Note: the PDK is modified. The flow below ran on IHP SG13G2 with a modified .lib file, in which the cells' delays, pin capacitances and power were randomly rescaled. The results are therefore not those of the original IHP SG13G2. The other PDK files (.lef, .gds, wire RC) are unchanged.

--- config.mk ---
export PLATFORM = ihp-sg13g2
export DESIGN_NAME = branch_predictor_btb
export DESIGN_NICKNAME = d
export VERILOG_FILES = /design/src/rtl/branch_predictor_btb.sv
export SDC_FILE = /design/constraint.sdc
export NUM_CORES = 2
export LEC_CHECK = 0
export BUFFER_PORTS_ARGS = -buffer_cell sg13g2_buf_2
export CORE_UTILIZATION = 40
export DETAILED_ROUTE_END_ITERATION = 8
export LIB_FILES = /design/modified/sg13g2_stdcell_typ_1p20V_25C.lib
export PLACE_DENSITY_LB_ADDON = 0.08
export SKIP_CTS_REPAIR_TIMING = 1
export SLEW_MARGIN = 10
export SYNTH_ARGS = -nofsm -noshare
export SYNTH_HDL_FRONTEND = slang
export SYNTH_SLANG_ARGS = --single-unit
--- constraint.sdc ---
create_clock -name clk -period 1.9 [get_ports clk]
set_clock_uncertainty 0.15 [all_clocks]
set_input_delay 0.095 -clock clk [delete_from_list [all_inputs] [get_ports clk]]
set_output_delay 0.095 -clock clk [all_outputs]
set_load 0.02 [all_outputs]
--- src/rtl/branch_predictor_btb.sv ---
// Direct-mapped branch target buffer with saturating direction counters.
// Looks up the fetch PC, tracks predictions down to MEM, then resolves them and updates the table.
module branch_predictor_btb #(
  parameter int unsigned DATA_WIDTH = 32,
  parameter int unsigned ENTRIES    = 16,
  parameter int unsigned CTR_BITS   = 2,
  parameter int unsigned CNT_WIDTH  = 32
) (
  input  logic                  clk,
  input  logic                  rst,
  input  logic [DATA_WIDTH-1:0] pc_F,
  input  logic                  stall,
  input  logic                  flush,
  output logic                  pre_branch,
  output logic                  prediction,
  output logic [DATA_WIDTH-1:0] label,
  input  logic                  res_valid,
  input  logic [DATA_WIDTH-1:0] res_pc,
  input  logic                  res_taken,
  input  logic [DATA_WIDTH-1:0] res_target,
  output logic                  error,
  output logic                  correct,
  output logic [DATA_WIDTH-1:0] new_label,
  output logic [CNT_WIDTH-1:0]  branch_cnt,
  output logic [CNT_WIDTH-1:0]  mispred_cnt
);

  localparam int unsigned IDX_W = $clog2(ENTRIES);
  localparam int unsigned TAG_W = DATA_WIDTH - IDX_W - 2;
  localparam logic [CTR_BITS-1:0] CTR_RST   = CTR_BITS'((1 << (CTR_BITS - 1)) - 1);
  localparam logic [CTR_BITS-1:0] CTR_ALLOC = CTR_BITS'(1 << (CTR_BITS - 1));
  localparam logic [CTR_BITS-1:0] CTR_MAX   = {CTR_BITS{1'b1}};

  logic [ENTRIES-1:0]    valid_q;
  logic [TAG_W-1:0]      tag_q    [ENTRIES];
  logic [DATA_WIDTH-1:0] target_q [ENTRIES];
  logic [CTR_BITS-1:0]   ctr_q    [ENTRIES];

  logic [IDX_W-1:0] idx_f, idx_r;
  logic [TAG_W-1:0] tag_f, tag_r;
  logic             hit_f, hit_r;

  logic                  hit_d, pt_d, hit_e, pt_e, hit_m, pt_m;
  logic [DATA_WIDTH-1:0] tgt_d, tgt_e, tgt_m;
  logic                  mis_m, alias_m;
  logic                  unused_bits;

  // Fetch-side lookup; reads pre-update contents, no bypass from resolution.
  assign idx_f      = pc_F[IDX_W+1:2];
  assign tag_f      = pc_F[DATA_WIDTH-1:IDX_W+2];
  assign hit_f      = valid_q[idx_f] && (tag_q[idx_f] == tag_f);
  assign pre_branch = hit_f;
  assign prediction = hit_f & ctr_q[idx_f][CTR_BITS-1];
  assign label      = hit_f ? target_q[idx_f] : '0;

  assign idx_r = res_pc[IDX_W+1:2];
  assign tag_r = res_pc[DATA_WIDTH-1:IDX_W+2];
  assign hit_r = valid_q[idx_r] && (tag_q[idx_r] == tag_r);

  // Hit flag travels with the metadata but resolution only needs direction and target.
  assign unused_bits = ^{pc_F[1:0], res_pc[1:0], hit_m};

  // Prediction metadata follows the datapath's F/D/E/M stall and flush rules.
  always_ff @(posedge clk or negedge rst) begin
    if (!rst) begin
      {hit_d, pt_d, tgt_d} <= '0;
      {hit_e, pt_e, tgt_e} <= '0;
      {hit_m, pt_m, tgt_m} <= '0;
    end else begin
      if (flush)       {hit_d, pt_d, tgt_d} <= '0;
      else if (!stall) {hit_d, pt_d, tgt_d} <= {hit_f, prediction, label};
      if (flush || stall) {hit_e, pt_e, tgt_e} <= '0;
      else                {hit_e, pt_e, tgt_e} <= {hit_d, pt_d, tgt_d};
      if (flush) {hit_m, pt_m, tgt_m} <= '0;
      else       {hit_m, pt_m, tgt_m} <= {hit_e, pt_e, tgt_e};
    end
  end

  assign mis_m     = res_valid & ((pt_m != res_taken) | (pt_m & res_taken & (tgt_m != res_target)));
  assign alias_m   = ~res_valid & pt_m;
  assign error     = mis_m | alias_m;
  assign correct   = res_valid & pt_m & res_taken & (tgt_m == res_target);
  assign new_label = (res_valid & res_taken) ? res_target : res_pc + DATA_WIDTH'(4);

  // Table update from the resolving instruction.
  always_ff @(posedge clk or negedge rst) begin
    if (!rst) begin
      valid_q <= '0;
      for (int unsigned i = 0; i < ENTRIES; i++) begin
        tag_q[IDX_W'(i)]    <= '0;
        target_q[IDX_W'(i)] <= '0;
        ctr_q[IDX_W'(i)]    <= CTR_RST;
      end
    end else if (res_valid && res_taken) begin
      target_q[idx_r] <= res_target;
      if (hit_r) begin
        if (ctr_q[idx_r] != CTR_MAX) ctr_q[idx_r] <= ctr_q[idx_r] + CTR_BITS'(1);
      end else begin
        valid_q[idx_r] <= 1'b1;
        tag_q[idx_r]   <= tag_r;
        ctr_q[idx_r]   <= CTR_ALLOC;
      end
    end else if (res_valid && hit_r) begin
      if (ctr_q[idx_r] != '0) ctr_q[idx_r] <= ctr_q[idx_r] - CTR_BITS'(1);
    end else if (alias_m) begin
      valid_q[idx_r] <= 1'b0;
    end
  end

  // Performance counters, wrapping.
  always_ff @(posedge clk or negedge rst) begin
    if (!rst) begin
      branch_cnt  <= '0;
      mispred_cnt <= '0;
    end else begin
      if (res_valid) branch_cnt  <= branch_cnt + CNT_WIDTH'(1);
      if (error)     mispred_cnt <= mispred_cnt + CNT_WIDTH'(1);
    end
  end

endmodule

--- ihp-sg13g2_excerpts/config.mk ---
# Excerpt of ihp-sg13g2/config.mk
# The design's config.mk overrides what is set with ?=.
export DONT_USE_CELLS += \
sg13g2_lgcp_1 \
sg13g2_sighold \
sg13g2_slgcp_1 \
sg13g2_dfrbp_2
export CORE_MARGIN ?= 17.5
export PLACE_DENSITY ?= 0.65
export MIN_ROUTING_LAYER    ?= Metal2
export MAX_ROUTING_LAYER    ?= Metal5
--- ihp-sg13g2_excerpts/tech.lef ---
# Excerpt of ihp-sg13g2/lef/sg13g2_tech.lef
LAYER Metal1
  TYPE ROUTING ;
  DIRECTION HORIZONTAL ;
  PITCH 0.42 ;
  WIDTH 0.16 ;
END Metal1
LAYER Metal2
  TYPE ROUTING ;
  DIRECTION VERTICAL ;
  PITCH 0.48 ;
  WIDTH 0.20 ;
END Metal2
LAYER Metal3
  TYPE ROUTING ;
  DIRECTION HORIZONTAL ;
  PITCH 0.42 ;
  WIDTH 0.20 ;
END Metal3
LAYER Metal4
  TYPE ROUTING ;
  DIRECTION VERTICAL ;
  PITCH 0.48 ;
  WIDTH 0.20 ;
END Metal4
LAYER Metal5
  TYPE ROUTING ;
  DIRECTION HORIZONTAL ;
  PITCH 0.42 ;
  WIDTH 0.20 ;
END Metal5
# Excerpt of ihp-sg13g2/lef/sg13g2_stdcell.lef
SITE CoreSite
  CLASS CORE ;
  SIZE 0.48 BY 3.78 ;
END CoreSite
--- ihp-sg13g2_excerpts/setRC.tcl ---
# Excerpt of ihp-sg13g2/setRC.tcl
# Resistance in kohm and capacitance in pF, per um of wire. Final timing uses extracted values instead.
set_layer_rc -layer Metal2 -resistance 2.53519E-03 -capacitance 1.69121E-04
set_layer_rc -layer Metal3 -resistance 1.54329E-03 -capacitance 1.82832E-04
set_layer_rc -layer Metal4 -resistance 6.31424E-04 -capacitance 1.66454E-04
set_layer_rc -layer Metal5 -resistance 6.84051E-04 -capacitance 8.57431E-05
set_wire_rc -signal -resistance 2.07259E-03 -capacitance 1.73072E-04
set_wire_rc -clock -resistance 2.48603E-03 -capacitance 1.44812E-04
--- ihp-sg13g2_excerpts/modified/cells.lib ---
/* Modified .lib (not the original IHP SG13G2 values) */
/* Excerpt of the modified library that the flow read. It holds, for a selection of cell families,
   the type with the most instances after synthesis. Some cells of the worst setup path after
   synthesis are included. Some of that path's arcs have their delay table, with only the index
   points near the path's slews and loads. Of an arc's conditions, only those that set its delay on
   the path are kept. Further tables are examples, with their first few index points only. Other
   cells, attributes and tables are omitted. */
/* /design/modified/sg13g2_stdcell_typ_1p20V_25C.lib (modified) */
library (sg13g2_stdcell_typ_1p20V_25C) {
  delay_model : table_lookup;
  capacitive_load_unit (1,pf);
  leakage_power_unit : "1pW";
  time_unit : "1ns";
  voltage_unit : "1V";
  input_threshold_pct_fall : 50;
  input_threshold_pct_rise : 50;
  nom_voltage : 1.2;
  output_threshold_pct_fall : 50;
  output_threshold_pct_rise : 50;
  slew_lower_threshold_pct_fall : 20;
  slew_lower_threshold_pct_rise : 20;
  slew_upper_threshold_pct_fall : 80;
  slew_upper_threshold_pct_rise : 80;
  power_lut_template (POWER_7x7ds1) {
    variable_1 : input_transition_time;
    variable_2 : total_output_net_capacitance;
  }
  lu_table_template (TIMING_DELAY_7x7ds1) {
    variable_1 : input_net_transition;
    variable_2 : total_output_net_capacitance;
  }
  power_lut_template (passive_POWER_7x1ds1) {
    variable_1 : input_transition_time;
  }
  cell (sg13g2_a21oi_1) {
    area : 9.072;
    cell_leakage_power : 107.608;
    pin (Y) {
      direction : "output";
      function : "!((A1*A2)+B1)";
      max_capacitance : 0.3;
      timing () {
        related_pin : "A1";
        timing_sense : negative_unate;
        timing_type : combinational;
        cell_rise (TIMING_DELAY_7x7ds1) {
          index_1 ("0.0186, 0.0966");
          index_2 ("0.001, 0.0234");
          values ( \
            "0.0558231, 0.212657", \
            "0.0864509, 0.251283" \
          );
        }
      }
    }
    pin (A1) {
      direction : "input";
      capacitance : 0.00283308;
    }
    pin (A2) {
      direction : "input";
      capacitance : 0.00286652;
    }
    pin (B1) {
      direction : "input";
      capacitance : 0.00270559;
    }
  }
  cell (sg13g2_and2_1) {
    area : 9.072;
    cell_leakage_power : 183.021;
    pin (X) {
      direction : "output";
      function : "(A*B)";
      max_capacitance : 0.3;
    }
    pin (A) {
      direction : "input";
      capacitance : 0.00239001;
    }
    pin (B) {
      direction : "input";
      capacitance : 0.00238395;
    }
  }
  cell (sg13g2_and4_1) {
    area : 14.5152;
    pin (X) {
      direction : "output";
      function : "(A*B*C*D)";
      max_capacitance : 0.3;
      timing () {
        related_pin : "D";
        timing_sense : positive_unate;
        timing_type : combinational;
        cell_rise (TIMING_DELAY_7x7ds1) {
          index_1 ("0.0966, 0.174");
          index_2 ("0.001, 0.0234");
          values ( \
            "0.147505, 0.220746", \
            "0.165569, 0.239731" \
          );
        }
      }
    }
    pin (A) {
      direction : "input";
      capacitance : 0.00222758;
    }
    pin (B) {
      direction : "input";
      capacitance : 0.00234604;
    }
    pin (C) {
      direction : "input";
      capacitance : 0.00234172;
    }
    pin (D) {
      direction : "input";
      capacitance : 0.0023492;
    }
  }
  cell (sg13g2_buf_1) {
    area : 7.2576;
    cell_leakage_power : 97.079;
    pin (X) {
      direction : "output";
      function : "A";
      max_capacitance : 0.3;
      internal_power () {
        related_pin : "A";
        rise_power (POWER_7x7ds1) {
          index_1 ("0.0186, 0.0966, 0.174");
          index_2 ("0.001, 0.0234, 0.039");
          values ( \
            "0.00400009, 0.00428709, 0.00427972", \
            "0.00381013, 0.00404538, 0.00409914", \
            "0.00383673, 0.0040093, 0.00401533" \
          );
        }
      }
    }
    pin (A) {
      direction : "input";
      capacitance : 0.00203705;
    }
  }
  cell (sg13g2_buf_16) {
    area : 45.36;
    pin (X) {
      direction : "output";
      function : "A";
      max_capacitance : 4.8;
      timing () {
        related_pin : "A";
        timing_sense : positive_unate;
        timing_type : combinational;
        cell_rise (TIMING_DELAY_7x7ds1) {
          index_1 ("0.0186, 0.0966");
          index_2 ("0.001, 0.3744");
          values ( \
            "0.0408578, 0.0948577", \
            "0.0683353, 0.123206" \
          );
        }
      }
    }
    pin (A) {
      direction : "input";
      capacitance : 0.0153449;
    }
  }
  cell (sg13g2_dfrbpq_1) {
    area : 48.9888;
    cell_leakage_power : 602.409;
    pin (Q) {
      direction : "output";
      function : "IQ";
      max_capacitance : 0.3;
      timing () {
        related_pin : "CLK";
        timing_sense : non_unate;
        timing_type : rising_edge;
        cell_rise (TIMING_DELAY_7x7ds1) {
          index_1 ("0.0186, 0.0966, 0.174");
          index_2 ("0.001, 0.0234, 0.039");
          values ( \
            "0.115671, 0.163951, 0.196005", \
            "0.143473, 0.192179, 0.224319", \
            "0.162468, 0.211085, 0.243217" \
          );
        }
      }
    }
    pin (CLK) {
      direction : "input";
      capacitance : 0.00296356;
      internal_power () {
        rise_power (passive_POWER_7x1ds1) {
          index_1 ("0.0186, 0.0966, 0.174");
          values ( \
            "0.00662808, 0.0063963, 0.00641214" \
          );
        }
      }
    }
    pin (D) {
      direction : "input";
      capacitance : 0.00151899;
    }
    pin (RESET_B) {
      direction : "input";
      capacitance : 0.00544273;
    }
    ff (IQ,IQN) {
      clear : "RESET_B'";
      clocked_on : "CLK";
      next_state : "D";
    }
  }
  cell (sg13g2_inv_1) {
    area : 5.4432;
    cell_leakage_power : 84.4243;
    pin (Y) {
      direction : "output";
      function : "!(A)";
      max_capacitance : 0.3;
      timing () {
        related_pin : "A";
        timing_sense : negative_unate;
        timing_type : combinational;
        cell_rise (TIMING_DELAY_7x7ds1) {
          index_1 ("0.0186, 0.0966, 0.174");
          index_2 ("0.001, 0.0234");
          values ( \
            "0.0152179, 0.0628237", \
            "0.0294767, 0.0942605", \
            "0.0365999, 0.119162" \
          );
        }
      }
    }
    pin (A) {
      direction : "input";
      capacitance : 0.00301082;
    }
  }
  cell (sg13g2_mux2_1) {
    area : 18.144;
    cell_leakage_power : 182.291;
    pin (X) {
      direction : "output";
      function : "(!S*A0)+(S*A1)";
      max_capacitance : 0.3;
      timing () {
        related_pin : "A0";
        timing_sense : positive_unate;
        timing_type : combinational;
        cell_rise (TIMING_DELAY_7x7ds1) {
          index_1 ("0.0186, 0.0966, 0.174");
          index_2 ("0.001, 0.0234");
          values ( \
            "0.055989, 0.106037", \
            "0.081157, 0.13144", \
            "0.0982836, 0.1492" \
          );
        }
      }
      internal_power () {
        related_pin : "S";
        rise_power (POWER_7x7ds1) {
          index_1 ("0.0186, 0.0966, 0.174");
          index_2 ("0.001, 0.0234, 0.039");
          values ( \
            "0.00726142, 0.0075659, 0.0075879", \
            "0.00718834, 0.00747738, 0.0075241", \
            "0.00716338, 0.00739578, 0.00744506" \
          );
        }
      }
    }
    pin (A0) {
      direction : "input";
      capacitance : 0.00283616;
    }
    pin (A1) {
      direction : "input";
      capacitance : 0.0029423;
    }
    pin (S) {
      direction : "input";
      capacitance : 0.00515132;
    }
  }
  cell (sg13g2_nand2_1) {
    area : 7.2576;
    cell_leakage_power : 76.3709;
    pin (Y) {
      direction : "output";
      function : "!(A*B)";
      max_capacitance : 0.3;
    }
    pin (A) {
      direction : "input";
      capacitance : 0.00219331;
    }
    pin (B) {
      direction : "input";
      capacitance : 0.00226337;
    }
  }
  cell (sg13g2_nand4_1) {
    area : 10.8864;
    pin (Y) {
      direction : "output";
      function : "!(A*B*C*D)";
      max_capacitance : 0.3;
      timing () {
        related_pin : "C";
        timing_sense : negative_unate;
        timing_type : combinational;
        cell_fall (TIMING_DELAY_7x7ds1) {
          index_1 ("0.0186, 0.0966");
          index_2 ("0.001, 0.0234");
          values ( \
            "0.076814, 0.249401", \
            "0.101695, 0.278489" \
          );
        }
      }
    }
    pin (A) {
      direction : "input";
      capacitance : 0.00218198;
    }
    pin (B) {
      direction : "input";
      capacitance : 0.00228786;
    }
    pin (C) {
      direction : "input";
      capacitance : 0.00230209;
    }
    pin (D) {
      direction : "input";
      capacitance : 0.0022795;
    }
  }
  cell (sg13g2_nor2_1) {
    area : 7.2576;
    cell_leakage_power : 123.556;
    pin (Y) {
      direction : "output";
      function : "!(A+B)";
      max_capacitance : 0.3;
    }
    pin (A) {
      direction : "input";
      capacitance : 0.00243254;
    }
    pin (B) {
      direction : "input";
      capacitance : 0.00233525;
    }
  }
  cell (sg13g2_nor3_2) {
    area : 16.3296;
    pin (Y) {
      direction : "output";
      function : "!(A+B+C)";
      max_capacitance : 0.6;
      timing () {
        related_pin : "C";
        timing_sense : negative_unate;
        timing_type : combinational;
        cell_rise (TIMING_DELAY_7x7ds1) {
          index_1 ("0.0186, 0.0966");
          index_2 ("0.001, 0.0468");
          values ( \
            "0.0555575, 0.304231", \
            "0.0834329, 0.339407" \
          );
        }
      }
    }
    pin (A) {
      direction : "input";
      capacitance : 0.00460775;
    }
    pin (B) {
      direction : "input";
      capacitance : 0.00460144;
    }
    pin (C) {
      direction : "input";
      capacitance : 0.00445748;
    }
  }
  cell (sg13g2_o21ai_1) {
    area : 9.072;
    cell_leakage_power : 88.648;
    pin (Y) {
      direction : "output";
      function : "!((A1+A2)*B1)";
      max_capacitance : 0.3;
      timing () {
        related_pin : "A2";
        timing_sense : negative_unate;
        timing_type : combinational;
        cell_rise (TIMING_DELAY_7x7ds1) {
          index_1 ("0.0186, 0.0966");
          index_2 ("0.001, 0.0234");
          values ( \
            "0.0543899, 0.201219", \
            "0.0817446, 0.234353" \
          );
        }
      }
    }
    pin (A1) {
      direction : "input";
      capacitance : 0.0034727;
    }
    pin (A2) {
      direction : "input";
      capacitance : 0.00344082;
    }
    pin (B1) {
      direction : "input";
      capacitance : 0.00330592;
    }
  }
  cell (sg13g2_or2_1) {
    area : 9.072;
    cell_leakage_power : 108.001;
    pin (X) {
      direction : "output";
      function : "(A+B)";
      max_capacitance : 0.3;
    }
    pin (A) {
      direction : "input";
      capacitance : 0.001975;
    }
    pin (B) {
      direction : "input";
      capacitance : 0.0018377;
    }
  }
  cell (sg13g2_or4_1) {
    area : 14.5152;
    pin (X) {
      direction : "output";
      function : "(A+B+C+D)";
      max_capacitance : 0.3;
      timing () {
        related_pin : "D";
        timing_sense : positive_unate;
        timing_type : combinational;
        cell_fall (TIMING_DELAY_7x7ds1) {
          index_1 ("0.0186, 0.0966");
          index_2 ("0.001, 0.0234");
          values ( \
            "0.163232, 0.263829", \
            "0.193228, 0.294236" \
          );
        }
      }
    }
    pin (A) {
      direction : "input";
      capacitance : 0.00207028;
    }
    pin (B) {
      direction : "input";
      capacitance : 0.00199772;
    }
    pin (C) {
      direction : "input";
      capacitance : 0.00197151;
    }
    pin (D) {
      direction : "input";
      capacitance : 0.00190583;
    }
  }
  cell (sg13g2_xnor2_1) {
    area : 14.5152;
    cell_leakage_power : 167.5;
    pin (Y) {
      direction : "output";
      function : "!(A^B)";
      max_capacitance : 0.3;
      timing () {
        related_pin : "B";
        timing_sense : positive_unate;
        timing_type : combinational;
        when : "A";
        cell_fall (TIMING_DELAY_7x7ds1) {
          index_1 ("0.0186, 0.0966");
          index_2 ("0.001, 0.0234");
          values ( \
            "0.0597101, 0.135448", \
            "0.0862851, 0.164025" \
          );
        }
      }
    }
    pin (A) {
      direction : "input";
      capacitance : 0.00562179;
    }
    pin (B) {
      direction : "input";
      capacitance : 0.00508831;
    }
  }
}
Results with the modified .lib:
== Use of the excerpt's cells after synthesis ==
Instances and area
  dfrbpq_1: count 1139, total area 55798.2 um^2
  mux2_1: count 1092, total area 19813.2 um^2
  buf_1: count 318, total area 2307.9 um^2
  nand2_1: count 167, total area 1212.0 um^2
  nor2_1: count 139, total area 1008.8 um^2
  xnor2_1: count 129, total area 1872.5 um^2
  a21oi_1: count 62, total area 562.5 um^2
  o21ai_1: count 58, total area 526.2 um^2
  and2_1: count 54, total area 489.9 um^2
  nand4_1: count 44, total area 479.0 um^2
  inv_1: count 43, total area 234.1 um^2
  and4_1: count 12, total area 174.2 um^2
  or2_1: count 12, total area 108.9 um^2
  nor3_2: count 5, total area 81.6 um^2
  buf_16: count 4, total area 181.4 um^2
  or4_1: count 4, total area 58.1 um^2
  other types (19): count 807, total area 19558.8 um^2
  all cells: count 4089, total area 104467.3 um^2

== Worst setup path after synthesis, arc by arc ==
No wires, ideal clock.
Start of the path
  path type: input -> output
  arrival at the input port: 0.0950 ns
Arcs
  buf_16: pins A->X, edges rise->rise, input slew 0.0000 ns, fanout 9, load 0.0705 pF, cell delay 0.0443 ns
  buf_16: pins A->X, edges rise->rise, input slew 0.0223 ns, fanout 10, load 0.0518 pF, cell delay 0.0495 ns
  and4_1: pins B->X, edges rise->rise, input slew 0.0197 ns, fanout 1, load 0.0078 pF, cell delay 0.1350 ns
  buf_8: pins A->X, edges rise->rise, input slew 0.0504 ns, fanout 6, load 0.0168 pF, cell delay 0.0566 ns
  nand4_1: pins C->Y, edges rise->fall, input slew 0.0171 ns, fanout 1, load 0.0032 pF, cell delay 0.0932 ns
  buf_4: pins A->X, edges fall->fall, input slew 0.0735 ns, fanout 3, load 0.0092 pF, cell delay 0.0690 ns
  or4_1: pins D->X, edges fall->fall, input slew 0.0177 ns, fanout 1, load 0.0032 pF, cell delay 0.1727 ns
  buf_4: pins A->X, edges fall->fall, input slew 0.0496 ns, fanout 3, load 0.0117 pF, cell delay 0.0618 ns
  nor3_2: pins C->Y, edges fall->rise, input slew 0.0184 ns, fanout 3, load 0.0121 pF, cell delay 0.1156 ns
  nand2_2: pins B->Y, edges rise->fall, input slew 0.1371 ns, fanout 4, load 0.0140 pF, cell delay 0.0962 ns
  nor3_2: pins B->Y, edges fall->rise, input slew 0.0634 ns, fanout 4, load 0.0122 pF, cell delay 0.1555 ns
  and4_1: pins D->X, edges rise->rise, input slew 0.1404 ns, fanout 1, load 0.0078 pF, cell delay 0.1803 ns
  buf_8: pins A->X, edges rise->rise, input slew 0.0510 ns, fanout 4, load 0.0122 pF, cell delay 0.0555 ns
  nand4_1: pins D->Y, edges rise->fall, input slew 0.0155 ns, fanout 1, load 0.0051 pF, cell delay 0.1108 ns
  xnor2_1: pins B->Y, edges fall->fall, input slew 0.0933 ns, fanout 1, load 0.0032 pF, cell delay 0.0930 ns
  o21ai_1: pins A2->Y, edges fall->rise, input slew 0.0368 ns, fanout 1, load 0.0200 pF, cell delay 0.1865 ns
At the end point
  arrival time: 1.7703 ns
  required time: 1.6550 ns
  path slack: -0.1153 ns

Results with the modified .lib:
==> out/qor.yml <==
n_antenna_cell: 0
maxSlewHeadroom: 0.850
r2r_end: "ctr_q[21]"
place_congestion: 0.486
pin_count: 234
power.switching_mw: 12.9
initial_core_util: 0.404
avgSynthCellArea_um2: 25.5
cts_htree_levels: 5
status: "finished with violations"
endpoint: "ctr_q[21]"
drive_above_1_share: 0.182
via_per_inst: 6.77
grt_max_degree: 17
layout_min_cycle_time_ns: 2.41
rr_startpoint: "tag_q[408]"
die_h_um: 546
yosysSeqAreaShare: 0.534
finalPower_mw: 50.7
final_core_util: 0.503
rsz0062_at_grt: "true"
cts_root_buf: "buf_16"
layout_common_cells: "1131 x dfrbpq_1, 1092 x mux2_1, 1050 x buf_1"
place_hpwl_um: 206000
taps: 0
pwr-share-seq: 0.472
arrival_ns: 2.46
area_delta_synth_final_pct: 24.6
ir_drop_mv: 9.19
setup_viol: 547
p_comb_frac: 0.153
cts.sinks: 1139
crit_required_ns: 1.94
mostFrequentLayoutCell: "dfrbpq_1"
rows: 134
swShare: 0.254
startpoint_type: "flop"
antenna_left: 0
synth_seq_cells: 1139
cts_tree: "built"
min_period_over_period: 1.27
critPathLaunch: "tag_q[408]"
maxCapViolations: 0
fill_cells: 13700
grt_antenna_before_repair: 1
dieArea_mm2: 0.298
drv_fanout: 1
r2r_cells: 16
p_per_area_mw_per_mm2: 390
cts_buffers: 192
fmax_mhz: 414
crit_type: "flop to flop"
cts_buffer_depth: 4
drtIter0Drc: 1806
final_area_mm2: 0.130
wire_per_inst_um: 47.3
synth_warnings: 1
rrSetupSlack_ns: -0.51
nets: 5754
netlist_area_mm2: 0.104
drcViolationCount: 0
setup_ws_ns: -0.513
synthFlopType: "dfrbpq_1"
hold_viol_final: 0
placed_cell_area_mm2: 0.116
path_clk_slew_ns: 0.02
cp-end-kind: "flop"
violations: "max-fanout violations, negative setup slack"
hold_path.class: "flop to flop"
ys_types: 35
intPower_mw: 37.8
synth.net_count: 4191
final_max_slew_viol_count: 0
dr.pass1.iters: 5
clock_latency_ns: 0.30
dr_total_vias: 38400
wl_um: 268000
io_buffer_count: 231
grt_pass1_vias: 42000
die_x_um: 546
syn_inst: 4089
grt_pass1_wl_um: 374000
grt_overflow_total: 0
worst_pin_slew_ns: 0.376
track_usage: 0.113
core-area_mm2: 0.259
path_max_fanout: 7
p_leak_nw: 9790
clockPowerShare: 0.375
==> metal layers <==
| layer | GRT usage | part of all wire | wire, um | up-vias |
|---|---|---|---|---|
| Metal1 | - | - | - | 19300 |
| Metal2 | 0.262 | 0.52 | 138000 | 18700 |
| Metal3 | 0.193 | 0.47 | 125000 | 396 |
| Metal4 | 0.00375 | 0.018 | 4830 | 5 |
| Metal5 | 0 | 0.00016 | 44 | - |
==> how the worst min path moves through the flow <==
stage | depth (start not counted) | startpoint | slack (ns) | endpoint
5_1_grt | 4 | res_pc[13] | 0.001 | tag_q[319]
3_5_place_dp | 1 | tgt_d[29] | 0.05 | tgt_e[29]
4_1_cts | 2 | flush | -0.35 | tgt_m[12]
6_report | 1 | tgt_d[24] | 0.05 | tgt_e[24]
2_1_floorplan | 0 | rst | 0.02 | branch_cnt[0]
3_3_place_gp | 1 | pt_d | 0.04 | pt_e
==> cells by family (layout without fill, tap and decap cells) <==
| group | count (synthesis) | count (layout) | synth area share |
|---|---|---|---|
| and+or+nand+nor | 644 | 644 | 0.0537 |
| muxes | 1461 | 1461 | 0.324 |
| AOI/OAI and AO/OA | 141 | 141 | 0.0128 |
| xor gates and xnor gates | 188 | 188 | 0.0261 |
| buffers and inverters | 516 | 2093 | 0.0490 |
| DFF | 1139 | 1139 | 0.534 |
==> synthesized netlist by cell type (2+ instances only) <==
library cell	n	area (um2)
dfrbpq_1	1139	55800
mux2_1	1092	19800
mux4_1	369	14100
buf_1	318	2310
nand2_1	167	1210
nor2_1	139	1010
xnor2_1	129	1870
nor2b_1	71	644
a21oi_1	62	562
xor2_1	59	856
o21ai_1	58	526
buf_8	57	1340
buf_2	56	508
and2_1	54	490
nand2b_1	45	408
nand4_1	44	479
inv_1	43	234
buf_4	37	537
nor4_1	32	348
nand3_1	31	281
nor3_1	16	145
a22oi_1	12	130
and4_1	12	174
or2_1	12	109
and3_1	7	88.9
a21o_1	6	76.2
nor3_2	5	81.6
buf_16	4	181
or4_1	4	58.1
a221oi_1	2	29.0
nand3b_1	2	25.4
nor4_2	2	43.5
==> power by group through the flow <==
stage                     logic (mW)  clock network (mW)  registers (mW)
after floorplan                 4.55                   0            23.7
after global placement          7.57                   0            24.1
after CTS                       7.63                19.1            24.0
final                           7.73                19.0            24.0
after global routing            8.43                20.0            24.2
after detailed placement        7.59                   0            24.0
==> worst max-delay path, cell delays in order, from the launching register on <==
cell and delay (ns):
dfrbpq_2 0.13, mux2_1 0.08, mux4_1 0.17, a21oi_2 0.09
o21ai_1 0.18, buf_2 0.10, nor3_2 0.10, a22oi_1 0.23
buf_2 0.10, nor4_2 0.24, buf_2 0.13, buf_8 0.06
a21o_2 0.16, buf_8 0.08, buf_8 0.05, nand4_1 0.14
a21oi_1 0.12
==> metrics by stage <==
stage | TNS, ns | hold slack (ns) | worst slack, ns | instances
after CTS | -381.21 | -0.353 | -0.888 | 5532
final | -234.64 | 0.0494 | -0.513 | 5666
after detailed placement | -547.96 | 0.0458 | -1.18 | 5324
after global placement | -519.71 | 0.0447 | -1.13 | 5323
after global routing | -280.00 | 0.00128 | -0.598 | 5666
after floorplan | -0.0741 | 0.0168 | -0.0719 | 4089
==> state kept, by name, summed over array words and instances (netlist names) <==
name and count:
tag_q 416, branch_cnt 32, pt_e 1, valid_q 16
target_q 512, pt_d 1, mispred_cnt 32, tgt_e 32
tgt_m 32, ctr_q 32, tgt_d 32, pt_m 1
==> cell type report <==
class,count,area [um2],share of cell area
multi-input cells,2434,43900,0.337
flip-flops and latches,1139,55800,0.429
clock buffers,208,9430,0.0725
repair buffers,1841,20700,0.159
inverters,44,241,0.00185
Power figures use the tool's default switching activity.
